[src/rtl/sram_2rw_pkg.sv]
// Shared types and helpers for the parametrised 2RW SRAM model.
// Latency: n/a (types and combinational helper only).
// Backpressure: n/a.
package sram_2rw_pkg;

  // Same-port read-during-write behaviour.
  typedef enum logic {
    RW_READ_FIRST  = 1'b0,
    RW_WRITE_FIRST = 1'b1
  } rw_mode_e;

  // Widest word the model supports; callers zero-extend into this width.
  localparam int MAX_WIDTH = 256;

  // Bits with mask=1 take data, all others keep the old value.
  function automatic logic [MAX_WIDTH-1:0] merge_mask(
    input logic [MAX_WIDTH-1:0] old_word,
    input logic [MAX_WIDTH-1:0] data_word,
    input logic [MAX_WIDTH-1:0] mask_word
  );
    return (old_word & ~mask_word) | (data_word & mask_word);
  endfunction

endpackage

[src/rtl/sram_2rw_rdpipe.sv]
// Read-data output stage for one SRAM port: registers raw read data and its valid.
// Latency: 1 cycle (OUT_REG=0) or 2 cycles (OUT_REG=1) from the sampling edge.
// Backpressure: none; accepts a read every cycle, output holds when no read completes.
//
// Ports:
//   clk, rst     clock and async active-high reset (flushes all stages)
//   rd_vld       a read was sampled this cycle
//   rd_dat       raw word for that read (pre-merged for read mode, zero when out of range)
//   o, ov        read data and one-cycle valid pulse
module sram_2rw_rdpipe #(
  parameter int WIDTH   = 33,
  parameter int OUT_REG = 0
) (
  input  logic             clk,
  input  logic             rst,
  input  logic             rd_vld,
  input  logic [WIDTH-1:0] rd_dat,
  output logic [WIDTH-1:0] o,
  output logic             ov
);

  logic [WIDTH-1:0] s1_dat;
  logic             s1_vld;

  // First stage always present: data only updates on a real read so o holds.
  always_ff @(posedge clk or posedge rst) begin
    if (rst) begin
      s1_dat <= '0;
      s1_vld <= 1'b0;
    end else begin
      s1_vld <= rd_vld;
      if (rd_vld) begin
        s1_dat <= rd_dat;
      end
    end
  end

  if (OUT_REG != 0) begin : g_out_reg
    logic [WIDTH-1:0] s2_dat;
    logic             s2_vld;

    always_ff @(posedge clk or posedge rst) begin
      if (rst) begin
        s2_dat <= '0;
        s2_vld <= 1'b0;
      end else begin
        s2_vld <= s1_vld;
        if (s1_vld) begin
          s2_dat <= s1_dat;
        end
      end
    end

    assign o  = s2_dat;
    assign ov = s2_vld;
  end else begin : g_no_out_reg
    assign o  = s1_dat;
    assign ov = s1_vld;
  end

endmodule

[src/rtl/sram_2rw_param.sv]
// Parametrised single-clock two-read/write-port SRAM model with masks and sticky error flags.
// Latency: reads 1 cycle (OUT_REG=0) or 2 cycles (OUT_REG=1); writes visible to reads on the next edge.
// Backpressure: none; both ports accept a read and/or write every cycle.
//
// Ports:
//   CE, RST               clock and async active-high reset
//   CSBn/WEBn/OEBn        per-port active-low chip select, write enable, read enable
//   An, In, WMn           per-port address, write data, write bit mask (1 = bit written)
//   On, OVn               per-port read data and one-cycle read-valid pulse
//   COLL                  sticky: both ports wrote one address with overlapping masks
//   OOR                   sticky: an access used an address >= DEPTH
module sram_2rw_param
  import sram_2rw_pkg::*;
#(
  parameter int       WIDTH   = 33,
  parameter int       DEPTH   = 32,
  parameter int       ADDR_W  = $clog2(DEPTH),
  parameter int       OUT_REG = 0,
  parameter rw_mode_e RW_MODE = RW_READ_FIRST
) (
  input  logic              CE,
  input  logic              RST,
  input  logic              CSB1,
  input  logic              WEB1,
  input  logic              OEB1,
  input  logic [ADDR_W-1:0] A1,
  input  logic [WIDTH-1:0]  I1,
  input  logic [WIDTH-1:0]  WM1,
  output logic [WIDTH-1:0]  O1,
  output logic              OV1,
  input  logic              CSB2,
  input  logic              WEB2,
  input  logic              OEB2,
  input  logic [ADDR_W-1:0] A2,
  input  logic [WIDTH-1:0]  I2,
  input  logic [WIDTH-1:0]  WM2,
  output logic [WIDTH-1:0]  O2,
  output logic              OV2,
  output logic              COLL,
  output logic              OOR
);

  function automatic logic [WIDTH-1:0] merge_w(
    input logic [WIDTH-1:0] old_word,
    input logic [WIDTH-1:0] data_word,
    input logic [WIDTH-1:0] mask_word
  );
    return WIDTH'(merge_mask(MAX_WIDTH'(old_word), MAX_WIDTH'(data_word), MAX_WIDTH'(mask_word)));
  endfunction

  // Array is deliberately not reset; contents are whatever the tool starts with.
  logic [WIDTH-1:0] mem [DEPTH];

  logic in_rng1, in_rng2;

  // A power-of-two depth cannot be exceeded by the address bus.
  if (DEPTH == (1 << ADDR_W)) begin : g_pow2
    assign in_rng1 = 1'b1;
    assign in_rng2 = 1'b1;
  end else begin : g_npow2
    localparam logic [ADDR_W:0] DEPTH_X = (ADDR_W + 1)'(DEPTH);
    assign in_rng1 = ({1'b0, A1} < DEPTH_X);
    assign in_rng2 = ({1'b0, A2} < DEPTH_X);
  end

  logic             re1, re2, we1, we2, acc1, acc2;
  logic             same_addr, both_wr;
  logic [WIDTH-1:0] old1, old2, wdat1, wdat2, wboth;
  logic [WIDTH-1:0] rd1, rd2;

  assign re1  = ~CSB1 & ~OEB1;
  assign re2  = ~CSB2 & ~OEB2;
  assign we1  = ~CSB1 & ~WEB1 & in_rng1;
  assign we2  = ~CSB2 & ~WEB2 & in_rng2;
  assign acc1 = ~CSB1 & (~WEB1 | ~OEB1);
  assign acc2 = ~CSB2 & (~WEB2 | ~OEB2);

  // Out-of-range lookups read as zero.
  assign old1 = in_rng1 ? mem[A1] : '0;
  assign old2 = in_rng2 ? mem[A2] : '0;

  assign wdat1 = merge_w(old1, I1, WM1);
  assign wdat2 = merge_w(old2, I2, WM2);

  // Same-address dual write: apply port 2 first, then port 1 on top so port 1 wins overlaps.
  assign same_addr = (A1 == A2);
  assign both_wr   = we1 & we2 & same_addr;
  assign wboth     = merge_w(wdat2, I1, WM1);

  // Write-first only affects the port's own write; cross-port reads always see the old word.
  always_comb begin
    rd1 = old1;
    rd2 = old2;
    if (RW_MODE == RW_WRITE_FIRST) begin
      if (we1) rd1 = both_wr ? wboth : wdat1;
      if (we2) rd2 = both_wr ? wboth : wdat2;
    end
  end

  always_ff @(posedge CE) begin
    if (!RST) begin
      if (both_wr) begin
        mem[A1] <= wboth;
      end else begin
        if (we1) mem[A1] <= wdat1;
        if (we2) mem[A2] <= wdat2;
      end
    end
  end

  always_ff @(posedge CE or posedge RST) begin
    if (RST) begin
      COLL <= 1'b0;
      OOR  <= 1'b0;
    end else begin
      if (both_wr && ((WM1 & WM2) != '0)) COLL <= 1'b1;
      if ((acc1 & ~in_rng1) | (acc2 & ~in_rng2)) OOR <= 1'b1;
    end
  end

  sram_2rw_rdpipe #(.WIDTH(WIDTH), .OUT_REG(OUT_REG)) u_rdpipe1 (
    .clk    (CE),
    .rst    (RST),
    .rd_vld (re1),
    .rd_dat (rd1),
    .o      (O1),
    .ov     (OV1)
  );

  sram_2rw_rdpipe #(.WIDTH(WIDTH), .OUT_REG(OUT_REG)) u_rdpipe2 (
    .clk    (CE),
    .rst    (RST),
    .rd_vld (re2),
    .rd_dat (rd2),
    .o      (O2),
    .ov     (OV2)
  );

endmodule

[config.mk]
export PLATFORM = asap7
export DESIGN_NAME = sram_2rw_param
export DESIGN_NICKNAME = d
export VERILOG_FILES = /design/src/rtl/sram_2rw_pkg.sv /design/src/rtl/sram_2rw_rdpipe.sv /design/src/rtl/sram_2rw_param.sv
export SDC_FILE = /design/constraint.sdc
export NUM_CORES = 2
export LEC_CHECK = 0
export BUFFER_PORTS_ARGS = -buffer_cell BUFx2_ASAP7_75t_R
export CORE_ASPECT_RATIO = 1.25
export CORE_UTILIZATION = 65
export CORNER = WC
export DETAILED_ROUTE_END_ITERATION = 10
export PLACE_DENSITY_LB_ADDON = 0.15
export RECOVER_POWER = 25
export SLEW_MARGIN = 20
export SYNTH_ARGS = -nofsm -noshare
export SYNTH_HDL_FRONTEND = slang
export SYNTH_SLANG_ARGS = --single-unit
[constraint.sdc]
# times in ps, capacitances in fF
create_clock -name CE -period 1050 [get_ports CE]
set_clock_uncertainty 15 [all_clocks]
set_input_delay 210 -clock CE [delete_from_list [all_inputs] [get_ports CE]]
set_output_delay 210 -clock CE [all_outputs]
set_load 10 [all_outputs]
[asap7_excerpts/config.mk]
# Excerpt of asap7/config.mk
# A value set with ?= is a default, which the design's own settings replace.
export DONT_USE_CELLS          = *x1p*_ASAP7* *xp*_ASAP7*
export DONT_USE_CELLS          += SDF* ICG*
export IO_PLACER_H             ?= M4
export IO_PLACER_V             ?= M5
export MIN_ROUTING_LAYER       ?= M2
export MIN_CLK_ROUTING_LAYER   ?= M4
export MAX_ROUTING_LAYER       ?= M7
[asap7_excerpts/tech.lef]
# Excerpt of asap7/lef/asap7_tech_1x_201209.lef
LAYER M1
  TYPE ROUTING ;
  DIRECTION VERTICAL ;
  PITCH 0.036 ;
  WIDTH 0.018 ;
END M1
LAYER M2
  TYPE ROUTING ;
  DIRECTION HORIZONTAL ;
  WIDTH 0.018 ;
  PITCH 0.045 0.036 ;
END M2
LAYER M3
  TYPE ROUTING ;
  DIRECTION VERTICAL ;
  PITCH 0.036 ;
  WIDTH 0.018 ;
END M3
LAYER M4
  TYPE ROUTING ;
  DIRECTION HORIZONTAL ;
  PITCH 0.048 ;
  WIDTH 0.024 ;
END M4
LAYER M5
  TYPE ROUTING ;
  DIRECTION VERTICAL ;
  PITCH 0.048 ;
  WIDTH 0.024 ;
END M5
LAYER M6
  TYPE ROUTING ;
  DIRECTION HORIZONTAL ;
  PITCH 0.064 ;
  WIDTH 0.032 ;
END M6
LAYER M7
  TYPE ROUTING ;
  DIRECTION VERTICAL ;
  PITCH 0.064 ;
  WIDTH 0.032 ;
  TYPE ROUTING ;
  DIRECTION VERTICAL ;
END M7
# Excerpt of asap7/lef/asap7sc7p5t_28_R_1x_220121a.lef
SITE asap7sc7p5t
  CLASS CORE ;
  SIZE 0.054 BY 0.270 ;
END asap7sc7p5t
[asap7_excerpts/setRC.tcl]
# Excerpt of asap7/setRC.tcl
# kohm/um and fF/um, for estimates until the routed wires are extracted.
set_layer_rc -layer M2 -resistance 4.62311E-02 -capacitance 1.84542E-01
set_layer_rc -layer M3 -resistance 3.63251E-02 -capacitance 1.53955E-01
set_layer_rc -layer M4 -resistance 2.03083E-02 -capacitance 1.89434E-01
set_layer_rc -layer M5 -resistance 1.93005E-02 -capacitance 1.71593E-01
set_layer_rc -layer M6 -resistance 1.18619E-02 -capacitance 1.76146E-01
set_layer_rc -layer M7 -resistance 1.25311E-02 -capacitance 1.47030E-01
set_wire_rc -signal -resistance 3.23151E-02 -capacitance 1.73323E-01
set_wire_rc -clock -resistance 5.13971E-02 -capacitance 1.44549E-01
[asap7_excerpts/cells.lib]
/* Excerpt of the cell library that the flow read, with its values unchanged. It holds, for a
   selection of cell families, the type with the most total area after synthesis. It also covers
   part of the worst setup path after layout. Some of that path's arcs have their delay table, with
   only the index points near the path's slews and loads. Of an arc's conditions, only those that
   set its delay on the path are kept. The other tables are samples, cut to their first index
   points. Units and nominal conditions, the same in each file, are given once. Everything else is
   left out. */
/* asap7/lib/NLDM/asap7sc7p5t_AO_RVT_SS_nldm_211120.lib.gz */
library (asap7sc7p5t_AO_RVT_SS_nldm_211120) {
  delay_model : table_lookup;
  capacitive_load_unit (1,ff);
  leakage_power_unit : "1pW";
  time_unit : "1ps";
  voltage_unit : "1V";
  input_threshold_pct_fall : 50;
  input_threshold_pct_rise : 50;
  nom_temperature : 100;
  nom_voltage : 0.63;
  output_threshold_pct_fall : 50;
  output_threshold_pct_rise : 50;
  slew_lower_threshold_pct_fall : 10;
  slew_lower_threshold_pct_rise : 10;
  slew_upper_threshold_pct_fall : 90;
  slew_upper_threshold_pct_rise : 90;
  operating_conditions (PVT_0P63V_100C) {
    process : 1;
    temperature : 100;
    voltage : 0.63;
  }
  lu_table_template (delay_template_7x7_x1) {
    variable_1 : input_net_transition;
    variable_2 : total_output_net_capacitance;
  }
  cell (AO221x1_ASAP7_75t_R) {
    area : 0.1458;
    leakage_power () {
      value : 1552.65;
    }
    pin (Y) {
      direction : output;
      function : "(A1 * A2) + (B1 * B2) + (C)";
      timing () {
        related_pin : "A1";
        timing_sense : positive_unate;
        timing_type : combinational;
        when : "(A2 * !B1 * !B2 * !C)";
        cell_rise (delay_template_7x7_x1) {
          index_1 ("80, 160, 320");
          index_2 ("0.72, 1.44");
          values ( \
            "61.1482, 67.0963", \
            "79.0274, 85.1738", \
            "104.372, 111.184" \
          );
        }
      }
    }
    pin (A1) {
      direction : input;
      capacitance : 0.437155;
      rise_capacitance : 0.434319;
      fall_capacitance : 0.437155;
    }
    pin (A2) {
      direction : input;
      capacitance : 0.404668;
      rise_capacitance : 0.403759;
      fall_capacitance : 0.404668;
    }
    pin (B1) {
      direction : input;
      capacitance : 0.483656;
      rise_capacitance : 0.483545;
      fall_capacitance : 0.483656;
    }
    pin (B2) {
      direction : input;
      capacitance : 0.451061;
      rise_capacitance : 0.451061;
      fall_capacitance : 0.44697;
    }
    pin (C) {
      direction : input;
      capacitance : 0.447895;
      rise_capacitance : 0.443705;
      fall_capacitance : 0.447895;
    }
  }
  cell (AO32x1_ASAP7_75t_R) {
    area : 0.11664;
    pin (Y) {
      direction : output;
      function : "(A1 * A2 * A3) + (B1 * B2)";
      timing () {
        related_pin : "A1";
        timing_sense : positive_unate;
        timing_type : combinational;
        when : "(A2 * A3 * B1 * !B2)";
        cell_rise (delay_template_7x7_x1) {
          index_1 ("80, 160, 320");
          index_2 ("0.72, 1.44");
          values ( \
            "52.1358, 58.2105", \
            "64.8203, 71.0762", \
            "81.6526, 88.4854" \
          );
        }
      }
    }
    pin (A1) {
      direction : input;
      capacitance : 0.466978;
      rise_capacitance : 0.464106;
      fall_capacitance : 0.466978;
    }
    pin (A2) {
      direction : input;
      capacitance : 0.382854;
      rise_capacitance : 0.382854;
      fall_capacitance : 0.380172;
    }
    pin (A3) {
      direction : input;
      capacitance : 0.431154;
      rise_capacitance : 0.431154;
      fall_capacitance : 0.427334;
    }
    pin (B1) {
      direction : input;
      capacitance : 0.415392;
      rise_capacitance : 0.415392;
      fall_capacitance : 0.415157;
    }
    pin (B2) {
      direction : input;
      capacitance : 0.373094;
      rise_capacitance : 0.373094;
      fall_capacitance : 0.368904;
    }
  }
}
/* asap7/lib/NLDM/asap7sc7p5t_INVBUF_RVT_SS_nldm_220122.lib.gz */
library (asap7sc7p5t_INVBUF_RVT_SS_nldm_211120) {
  lu_table_template (delay_template_7x7_x1) {
    variable_1 : input_net_transition;
    variable_2 : total_output_net_capacitance;
  }
  cell (BUFx2_ASAP7_75t_R) {
    area : 0.0729;
    pin (Y) {
      direction : output;
      function : "A";
      timing () {
        related_pin : "A";
        timing_sense : positive_unate;
        timing_type : combinational;
        cell_fall (delay_template_7x7_x1) {
          index_1 ("5, 10");
          index_2 ("11.52, 23.04");
          values ( \
            "54.6986, 82.7959", \
            "56.3616, 84.4575" \
          );
        }
      }
    }
    pin (A) {
      direction : input;
      capacitance : 0.5065;
      rise_capacitance : 0.5065;
      fall_capacitance : 0.506375;
    }
  }
  cell (INVx1_ASAP7_75t_R) {
    area : 0.04374;
    pin (Y) {
      direction : output;
      function : "!A";
      timing () {
        related_pin : "A";
        timing_sense : negative_unate;
        timing_type : combinational;
        cell_rise (delay_template_7x7_x1) {
          index_1 ("40, 80, 160");
          index_2 ("5.76, 11.52, 23.04");
          values ( \
            "55.3468, 92.0173, 165.379", \
            "70.5385, 107.323, 180.453", \
            "96.2208, 137.845, 211.234" \
          );
        }
      }
    }
    pin (A) {
      direction : input;
      capacitance : 0.578766;
      rise_capacitance : 0.578766;
      fall_capacitance : 0.578112;
    }
  }
}
/* asap7/lib/NLDM/asap7sc7p5t_OA_RVT_SS_nldm_211120.lib.gz */
library (asap7sc7p5t_OA_RVT_SS_nldm_211120) {
  lu_table_template (delay_template_7x7_x1) {
    variable_1 : input_net_transition;
    variable_2 : total_output_net_capacitance;
  }
  cell (OA31x2_ASAP7_75t_R) {
    area : 0.2187;
    pin (Y) {
      direction : output;
      function : "(A1 * B1) + (A2 * B1) + (A3 * B1)";
      timing () {
        related_pin : "A2";
        timing_sense : positive_unate;
        timing_type : combinational;
        cell_rise (delay_template_7x7_x1) {
          index_1 ("10, 20, 40, 80");
          index_2 ("1.44, 2.88, 5.76, 11.52, 23.04");
          values ( \
            "38.7328, 44.9407, 55.5139, 74.7797, 112.031", \
            "41.8311, 48.0502, 58.6208, 77.8768, 115.149", \
            "48.7546, 54.9563, 65.3906, 84.649, 122.004", \
            "60.5088, 66.8286, 77.4317, 96.7487, 134.014" \
          );
        }
      }
    }
    pin (A1) {
      direction : input;
      capacitance : 0.82115;
      rise_capacitance : 0.811199;
      fall_capacitance : 0.82115;
    }
    pin (A2) {
      direction : input;
      capacitance : 0.825409;
      rise_capacitance : 0.817764;
      fall_capacitance : 0.825409;
    }
    pin (A3) {
      direction : input;
      capacitance : 1.00409;
      rise_capacitance : 1.00409;
      fall_capacitance : 1.00095;
    }
    pin (B1) {
      direction : input;
      capacitance : 0.466158;
      rise_capacitance : 0.466158;
      fall_capacitance : 0.460457;
    }
  }
}
/* asap7/lib/NLDM/asap7sc7p5t_SEQ_RVT_SS_nldm_220123.lib */
library (asap7sc7p5t_SEQ_RVT_SS_nldm_220123) {
  power_lut_template (passive_power_template_7x1) {
    variable_1 : input_transition_time;
  }
  cell (DFFHQNx1_ASAP7_75t_R) {
    area : 0.2916;
    leakage_power () {
      value : 3148.24;
    }
    pin (QN) {
      direction : output;
      function : "IQN";
    }
    pin (CLK) {
      direction : input;
      capacitance : 0.446638;
      rise_capacitance : 0.446567;
      fall_capacitance : 0.446638;
      internal_power () {
        when : "(!D * !QN)";
        fall_power (passive_power_template_7x1) {
          index_1 ("5, 10");
          values ( \
            "0.451302, 0.449199" \
          );
        }
      }
    }
    pin (D) {
      direction : input;
      capacitance : 0.524726;
      rise_capacitance : 0.524726;
      fall_capacitance : 0.518657;
    }
    ff (IQN,IQNN) {
      clocked_on : "CLK";
      next_state : "!D";
    }
  }
}
/* asap7/lib/NLDM/asap7sc7p5t_SIMPLE_RVT_SS_nldm_211120.lib.gz */
library (asap7sc7p5t_SIMPLE_RVT_SS_nldm_211120) {
  lu_table_template (delay_template_7x7_x1) {
    variable_1 : input_net_transition;
    variable_2 : total_output_net_capacitance;
  }
  cell (AND3x1_ASAP7_75t_R) {
    area : 0.08748;
    pin (Y) {
      direction : output;
      function : "(A * B * C)";
      timing () {
        related_pin : "A";
        timing_sense : positive_unate;
        timing_type : combinational;
        cell_rise (delay_template_7x7_x1) {
          index_1 ("40, 80, 160");
          index_2 ("11.52, 23.04");
          values ( \
            "114.34, 188.013", \
            "123.962, 197.656", \
            "137.65, 211.459" \
          );
        }
      }
    }
    pin (A) {
      direction : input;
      capacitance : 0.548668;
      rise_capacitance : 0.547046;
      fall_capacitance : 0.548668;
    }
    pin (B) {
      direction : input;
      capacitance : 0.511133;
      rise_capacitance : 0.511133;
      fall_capacitance : 0.501984;
    }
    pin (C) {
      direction : input;
      capacitance : 0.510343;
      rise_capacitance : 0.510343;
      fall_capacitance : 0.499426;
    }
  }
  cell (NAND2x1_ASAP7_75t_R) {
    area : 0.08748;
    leakage_power () {
      value : 1019.9;
    }
    pin (Y) {
      direction : output;
      function : "(!A) + (!B)";
    }
    pin (A) {
      direction : input;
      capacitance : 0.924899;
      rise_capacitance : 0.924899;
      fall_capacitance : 0.89242;
    }
    pin (B) {
      direction : input;
      capacitance : 0.924444;
      rise_capacitance : 0.924352;
      fall_capacitance : 0.924444;
    }
  }
  cell (NOR2x1_ASAP7_75t_R) {
    area : 0.08748;
    leakage_power () {
      value : 1352.53;
    }
    pin (Y) {
      direction : output;
      function : "(!A * !B)";
    }
    pin (A) {
      direction : input;
      capacitance : 0.940205;
      rise_capacitance : 0.913092;
      fall_capacitance : 0.940205;
    }
    pin (B) {
      direction : input;
      capacitance : 0.955654;
      rise_capacitance : 0.955654;
      fall_capacitance : 0.953931;
    }
  }
  cell (OR5x1_ASAP7_75t_R) {
    area : 0.11664;
    pin (Y) {
      direction : output;
      function : "(A) + (B) + (C) + (D) + (E)";
      timing () {
        related_pin : "C";
        timing_sense : positive_unate;
        timing_type : combinational;
        cell_rise (delay_template_7x7_x1) {
          index_1 ("10, 20, 40, 80");
          index_2 ("2.88, 5.76, 11.52");
          values ( \
            "42.5976, 61.2756, 98.2568", \
            "46.4717, 65.1646, 102.076", \
            "53.4093, 72.1141, 109.129", \
            "64.5504, 83.2645, 120.31" \
          );
        }
      }
    }
    pin (A) {
      direction : input;
      capacitance : 0.483058;
      rise_capacitance : 0.483058;
      fall_capacitance : 0.480976;
    }
    pin (B) {
      direction : input;
      capacitance : 0.434739;
      rise_capacitance : 0.428503;
      fall_capacitance : 0.434739;
    }
    pin (C) {
      direction : input;
      capacitance : 0.433194;
      rise_capacitance : 0.425076;
      fall_capacitance : 0.433194;
    }
    pin (D) {
      direction : input;
      capacitance : 0.434474;
      rise_capacitance : 0.424912;
      fall_capacitance : 0.434474;
    }
    pin (E) {
      direction : input;
      capacitance : 0.47167;
      rise_capacitance : 0.461119;
      fall_capacitance : 0.47167;
    }
  }
}
After elaboration in Yosys (flattened, before gate mapping). Memory sizes are Yosys's and may differ from the RTL's. Index checks and enable logic that the tools add are counted.

Word-level logic and storage cells: 45. Memories: 1. Input bits: 150. Output and inout port bits: 70. Flip-flop bits (word level): 69. Memory bits (writable): 1056.

Reductions and logical operators: 2. Equal/unequal tests: 1. Bitwise logic cells: 24. Multiplexer cells: 12.

Memory list: mem (depth 32, bits a word 33, read ports 2, clocked after memory_dff 0, wr ports 2, RTL line sram_2rw_param.sv:52) `logic [WIDTH-1:0] mem [DEPTH];`.

Operator list (number): $and 33x33->33 (6); $or 33x33->33 (3); $not 33->33 (2); $mux 33 (1); $reduce_bool 33->1 (1); $mux 1 (11); $and 1x1->1 (6); $not 1->1 (6); $eq 5x5->1 (1); $logic_and 1x1->1 (1); $or 1x1->1 (1).

Longest topological paths before layout.
Depth after elaboration: 8. Gate-level depth with buffers: 12. Mapped depth without buffers: 7.

Cells and area by module. From an unflattened synthesis, not the netlist that was laid out.

Cell total of the unflattened synthesis: 8061. Area total of the unflattened synthesis: 1008.222 sq um.

Modules (own cells, without submodules): sram_2rw_param (cells an instance 7709, area an instance 962.236 sq um, instances 1, seq. area each 308.309 sq um); sram_2rw_rdpipe (cells an instance 176, area an instance 22.993 sq um, instances 2, seq. area each 12.889 sq um).

Worst setup path after synthesis. No wires, ideal clock.

Kind: input-to-reg. From: input port RST. To: memory mem[11][2]. Path buffers: 3. Arrival: 740.8 ps. Required time: 1024.8 ps. Cell stages on the path: 8. Setup time: 10.2 ps. Slack: 284.1 ps. Cells stage by stage: INVx1 -> BUFx2 -> AND4x2 -> OR2x2 -> BUFx3 -> BUFx4f -> NOR2x1 -> AO221x1.

RTL lines: start: declaration (RTL line sram_2rw_param.sv:22) `input logic RST,`; end: declaration (RTL line sram_2rw_param.sv:52).

Cells and area after synthesis, for the excerpt's cell types.
Instances and area: DFFHQNx1 (number 1056, total area 307.930 sq um); AO221x1 (number 821, total area 119.702 sq um); NAND2x1 (number 1097, total area 95.966 sq um); NOR2x1 (number 979, total area 85.643 sq um); AO32x1 (number 443, total area 51.672 sq um); BUFx2 (number 585, total area 42.646 sq um); INVx1 (number 706, total area 30.880 sq um); OA31x2 (number 133, total area 29.087 sq um); AND3x1 (number 173, total area 15.134 sq um); OR5x1 (number 99, total area 11.547 sq um); types not in the excerpt (26) (number 1960, total area 219.721 sq um); all cells (number 8052, total area 1009.927 sq um).

Worst setup path after layout, arc by arc. Loads are pin plus wire capacitance. Wire resistance can move a delay away from a plain table lookup.

Kind: input-to-reg. Input arrival: 210.0 ps.

Arc by arc: BUFx2 (pins A to Y, edge in and out fall to fall, input wire delay 0.5 ps, input transition 1.6 ps, load 14.74 fF, cell delay 59.4 ps, arrival at the output 269.9 ps); INVx1 (pins A to Y, edge in and out fall to rise, input wire delay 3.1 ps, input transition 86.6 ps, load 8.76 fF, cell delay 91.3 ps, arrival at the output 364.3 ps); AND3x1 (pins A to Y, edge in and out rise to rise, input wire delay 1.7 ps, input transition 142.0 ps, load 20.74 fF, cell delay 186.8 ps, arrival at the output 552.8 ps); BUFx3 (pins A to Y, edge in and out rise to rise, input wire delay 14.4 ps, input transition 325.2 ps, load 18.20 fF, cell delay 111.4 ps, arrival at the output 678.5 ps); AO32x1 (pins A1 to Y, edge in and out rise to rise, input wire delay 8.6 ps, input transition 106.5 ps, load 1.05 fF, cell delay 59.1 ps, arrival at the output 746.2 ps); OR5x1 (pins C to Y, edge in and out rise to rise, input wire delay 0.1 ps, input transition 26.9 ps, load 3.88 fF, cell delay 54.8 ps, arrival at the output 801.2 ps); OA31x2 (pins A2 to Y, edge in and out rise to rise, input wire delay 1.3 ps, input transition 64.1 ps, load 0.90 fF, cell delay 53.5 ps, arrival at the output 855.9 ps); OA31x2 (pins A2 to Y, edge in and out rise to rise, input wire delay 0.1 ps, input transition 17.7 ps, load 22.10 fF, cell delay 106.2 ps, arrival at the output 962.2 ps); AO221x1 (pins A1 to Y, edge in and out rise to rise, input wire delay 11.5 ps, input transition 180.3 ps, load 0.78 fF, cell delay 82.7 ps, arrival at the output 1056.4 ps).

Arrival: 1056.5 ps. Required time: 1139.8 ps. Slack: 83.3 ps.

==> impl_metrics.ini <==
[outcome]
status = finished with violations
violations = max-slew violations

[route]
wl_per_cell_um = 5.16
routedLengthm2_um = 9020
drtIter0Drc = 4447
vias = 94100
ant_nets = 0
first_pass_iters = 5
wirelength_um = 42700
m3_length_um = 18400
viasPerCell = 11.4
routed-wl-m4_um = 10800
drc = 0

[logic_synthesis]
async_flop_share = 0.0613
seq_area_frac_synth = 0.331
synth_compound_area_frac = 0.327
syn_inst = 8052
synthTopCellsByArea = DFFHQNx1 30%, AO221x1 12%, NAND2x1 9.5%
synth-main-ff-cell = DFFHQNx1
yosysTopAreaCell = DFFHQNx1
yosysWarnings = 1
syn_area_per_cell_sq_um = 0.125
synth_area_sq_um = 1010
ys_types = 36
synth_top_area_frac = 0.305
synthXorXnorAreaFrac = 0.000794
yosys.area_share.adder = 0
synth_comb_area_leader = compound AO/OA/AOI/OAI gates
ys_seq_elements = 1125
synthSimpleGateAreaFrac = 0.234

[global_route]
grt_pass1_wl_um = 55200
first_global_vias = 74700
grt-ovfl-total = 0
grt_max_degree = 72
grt_use_total = 0.282

[power_and_ir_drop]
p_leak_nw = 11300
switchingPower_w = 0.00104
p_int_w = 0.00239
pwr-share-clk = 0.280
combinationalPowerShare = 0.264
p_sw_frac = 0.302
seqPwrFrac = 0.455
ir_drop_mv = 2.16
powerDensity_nw_per_um2 = 3340

[layout]
drive_gt1_frac = 0.186
diodes = 0
layout-area-overhead-vs-synth_pct = 2.25
nets = 7957

[critical_path]
arrival_ps = 1057
cp_max_fo = 32
cp.required_ps = 1140
startpoint_type = primary input
critical_path_class = primary input to flop
end_kind = flop

[sta]
tns_ps = 0
tightest_slew_ps = 676
slew-limit-headroom = -1.11
setup_slack_ps = 83.3
max_freq_ghz = 1.03
drv_slew = 124
grt_setup_unrepaired = false
setup_viol = 0
hold_violations = 0
fin_crit_ps = 967
fin_crit_sh = 0.921

[cts]
clock-sinks = 1125
postCtsHoldBufs = 0
clk_latency_ps = 142
cts_made_buffers = 59
cts_setup_buffers = 0
cts_resized = 0
root_buffer = BUFx16f
cts_tree = built
path_clk_slew_ps = 24
clockBufferDepth = 3
htreeDepth = 2

[min_path]
hold_path_class = flop to flop

[place]
portBuffers = 218
post-dp-hpwl_um = 24200
pre_cts_ws_ps = 106
gp_congestion = 0.694

[floorplanning]
die-area_sq_um = 1720
rows = 162
start_util = 0.656
fp.dieW_um = 37.3
io-pin-count = 220
die_y_um = 46.1
core_area_sq_um = 1540

[job]
drv_cap = 0
[flip-flops by register name (all words and copies together) (netlist names)]
name          cells
u_rdpipe2.o      33
COLL              1
u_rdpipe1.o      33
u_rdpipe1.ov      1
u_rdpipe2.ov      1
mem            1056
[cell usage after synthesis, drive strengths merged, types with 7 or more instances]
cell,instances
AO22,75
INV,711
NAND2,1097
NOR2,979
AO21,592
AOI21,7
OA31,133
OAI21,28
OA21,86
AND5,8
OR3,73
AND4,29
AND2,49
DFFHQN,1056
AO32,443
AO221,821
OR5,99
BUF,919
NOR3,11
OR4,68
AND3,174
OR2,50
OA211,465
DFFASRHQN,69
[stage by stage]
| stage | cell area (sq um) | hold WS (ps) | power (W) | util | std cells |
|---|---|---|---|---|---|
| final | 1030 | 88.0 | 0.00344 | 0.671 | 8263 |
| after CTS | 1030 | 89.0 | 0.00340 | 0.667 | 8240 |
| after global routing | 1030 | 92.3 | 0.00349 | 0.671 | 8263 |
| after global placement | 990 | 87.6 | 0.00246 | 0.643 | 8121 |
| after detailed placement | 992 | 88.5 | 0.00247 | 0.644 | 8129 |
| after floorplan | 1010 | 85.0 | 0.00237 | - | 8120 |
[cells by family after synthesis]
family	after synthesis
compound gates	2653
simple gates	2637
buf+inv	1630
flops	1125
xor+xnor	5
other cells	2
[metal layers]
| metal | GRT usage | part of all wire | up-vias |
|---|---|---|---|
| M7 | 0.000419 | 0.00052 | - |
| M5 | 0.163 | 0.096 | 390 |
| M2 | 0.520 | 0.21 | 47600 |
| M4 | 0.190 | 0.25 | 3395 |
| M6 | 0.00154 | 0.0087 | 19 |
| M3 | 0.527 | 0.43 | 14000 |
| M1 | - | - | 28600 |
[power by group through the flow]
stage | logic (W) | clock network (W) | registers, W
after floorplan | 0.000800 | 0 | 0.00157
after global placement | 0.000866 | 0 | 0.00159
after detailed placement | 0.000881 | 0 | 0.00159
after CTS | 0.000885 | 0.000946 | 0.00156
after global routing | 0.000933 | 0.000975 | 0.00158
final | 0.000910 | 0.000966 | 0.00157
[cell type report]
cell class              instances  area [sq um]
clock buffers                  95          34.5
fillers                      8182           507
inverters                     711          31.4
clock inverters                16          1.63
repair buffers                545          49.4
well taps                     406          11.8
multi-input cells            5295           567
flip-flops and latches       1125           334
tie cells                      70          3.06
[worst paths after layout]
| path | cells past startpoint | start | endpoint | slack, ps |
|---|---|---|---|---|
| worst max-delay path | 9 | A2[1] | mem[18][21] | 83 |
| worst min-delay path | 2 | u_rdpipe1.o[16] | u_rdpipe1.o[16] | 88 |
| worst max register to register | 7 | mem[24][15] | mem[6][15] | 483 |
| worst min register to register | 2 | u_rdpipe1.o[16] | u_rdpipe1.o[16] | 88 |
| max in group asynchronous | 4 | RST | u_rdpipe1.o[17] | 405 |
| min in group asynchronous | 2 | RST | u_rdpipe1.o[32] | 217 |
[cells in the final DEF, fill, tap and decap left out, drive strengths merged, types with 49 or more instances in the layout]
| cell | Yosys | final |
|---|---|---|
| NAND2 | 1097 | 1097 |
| OR5 | 99 | 99 |
| OR4 | 68 | 68 |
| AO221 | 821 | 821 |
| AO21 | 592 | 592 |
| AO22 | 75 | 75 |
| TIEHI | 1 | 69 |
| AND3 | 174 | 174 |
| DFFASRHQN | 69 | 69 |
| DFFHQN | 1056 | 1056 |
| AND2 | 49 | 49 |
| AO32 | 443 | 443 |
| INV | 711 | 726 |
| OA21 | 86 | 86 |
| OR3 | 73 | 73 |
| OA211 | 465 | 465 |
| NOR2 | 979 | 979 |
| OA31 | 133 | 133 |
| BUF | 919 | 640 |
| OR2 | 50 | 50 |
[critical path: stages]
cell     delay, ps
BUFx2           59
INVx1           91
AND3x1         187
BUFx3          111
AO32x1          59
OR5x1           55
OA31x2          53
OA31x2         106
AO221x1         83
Note: power is estimated with default switching activity, not from simulation.
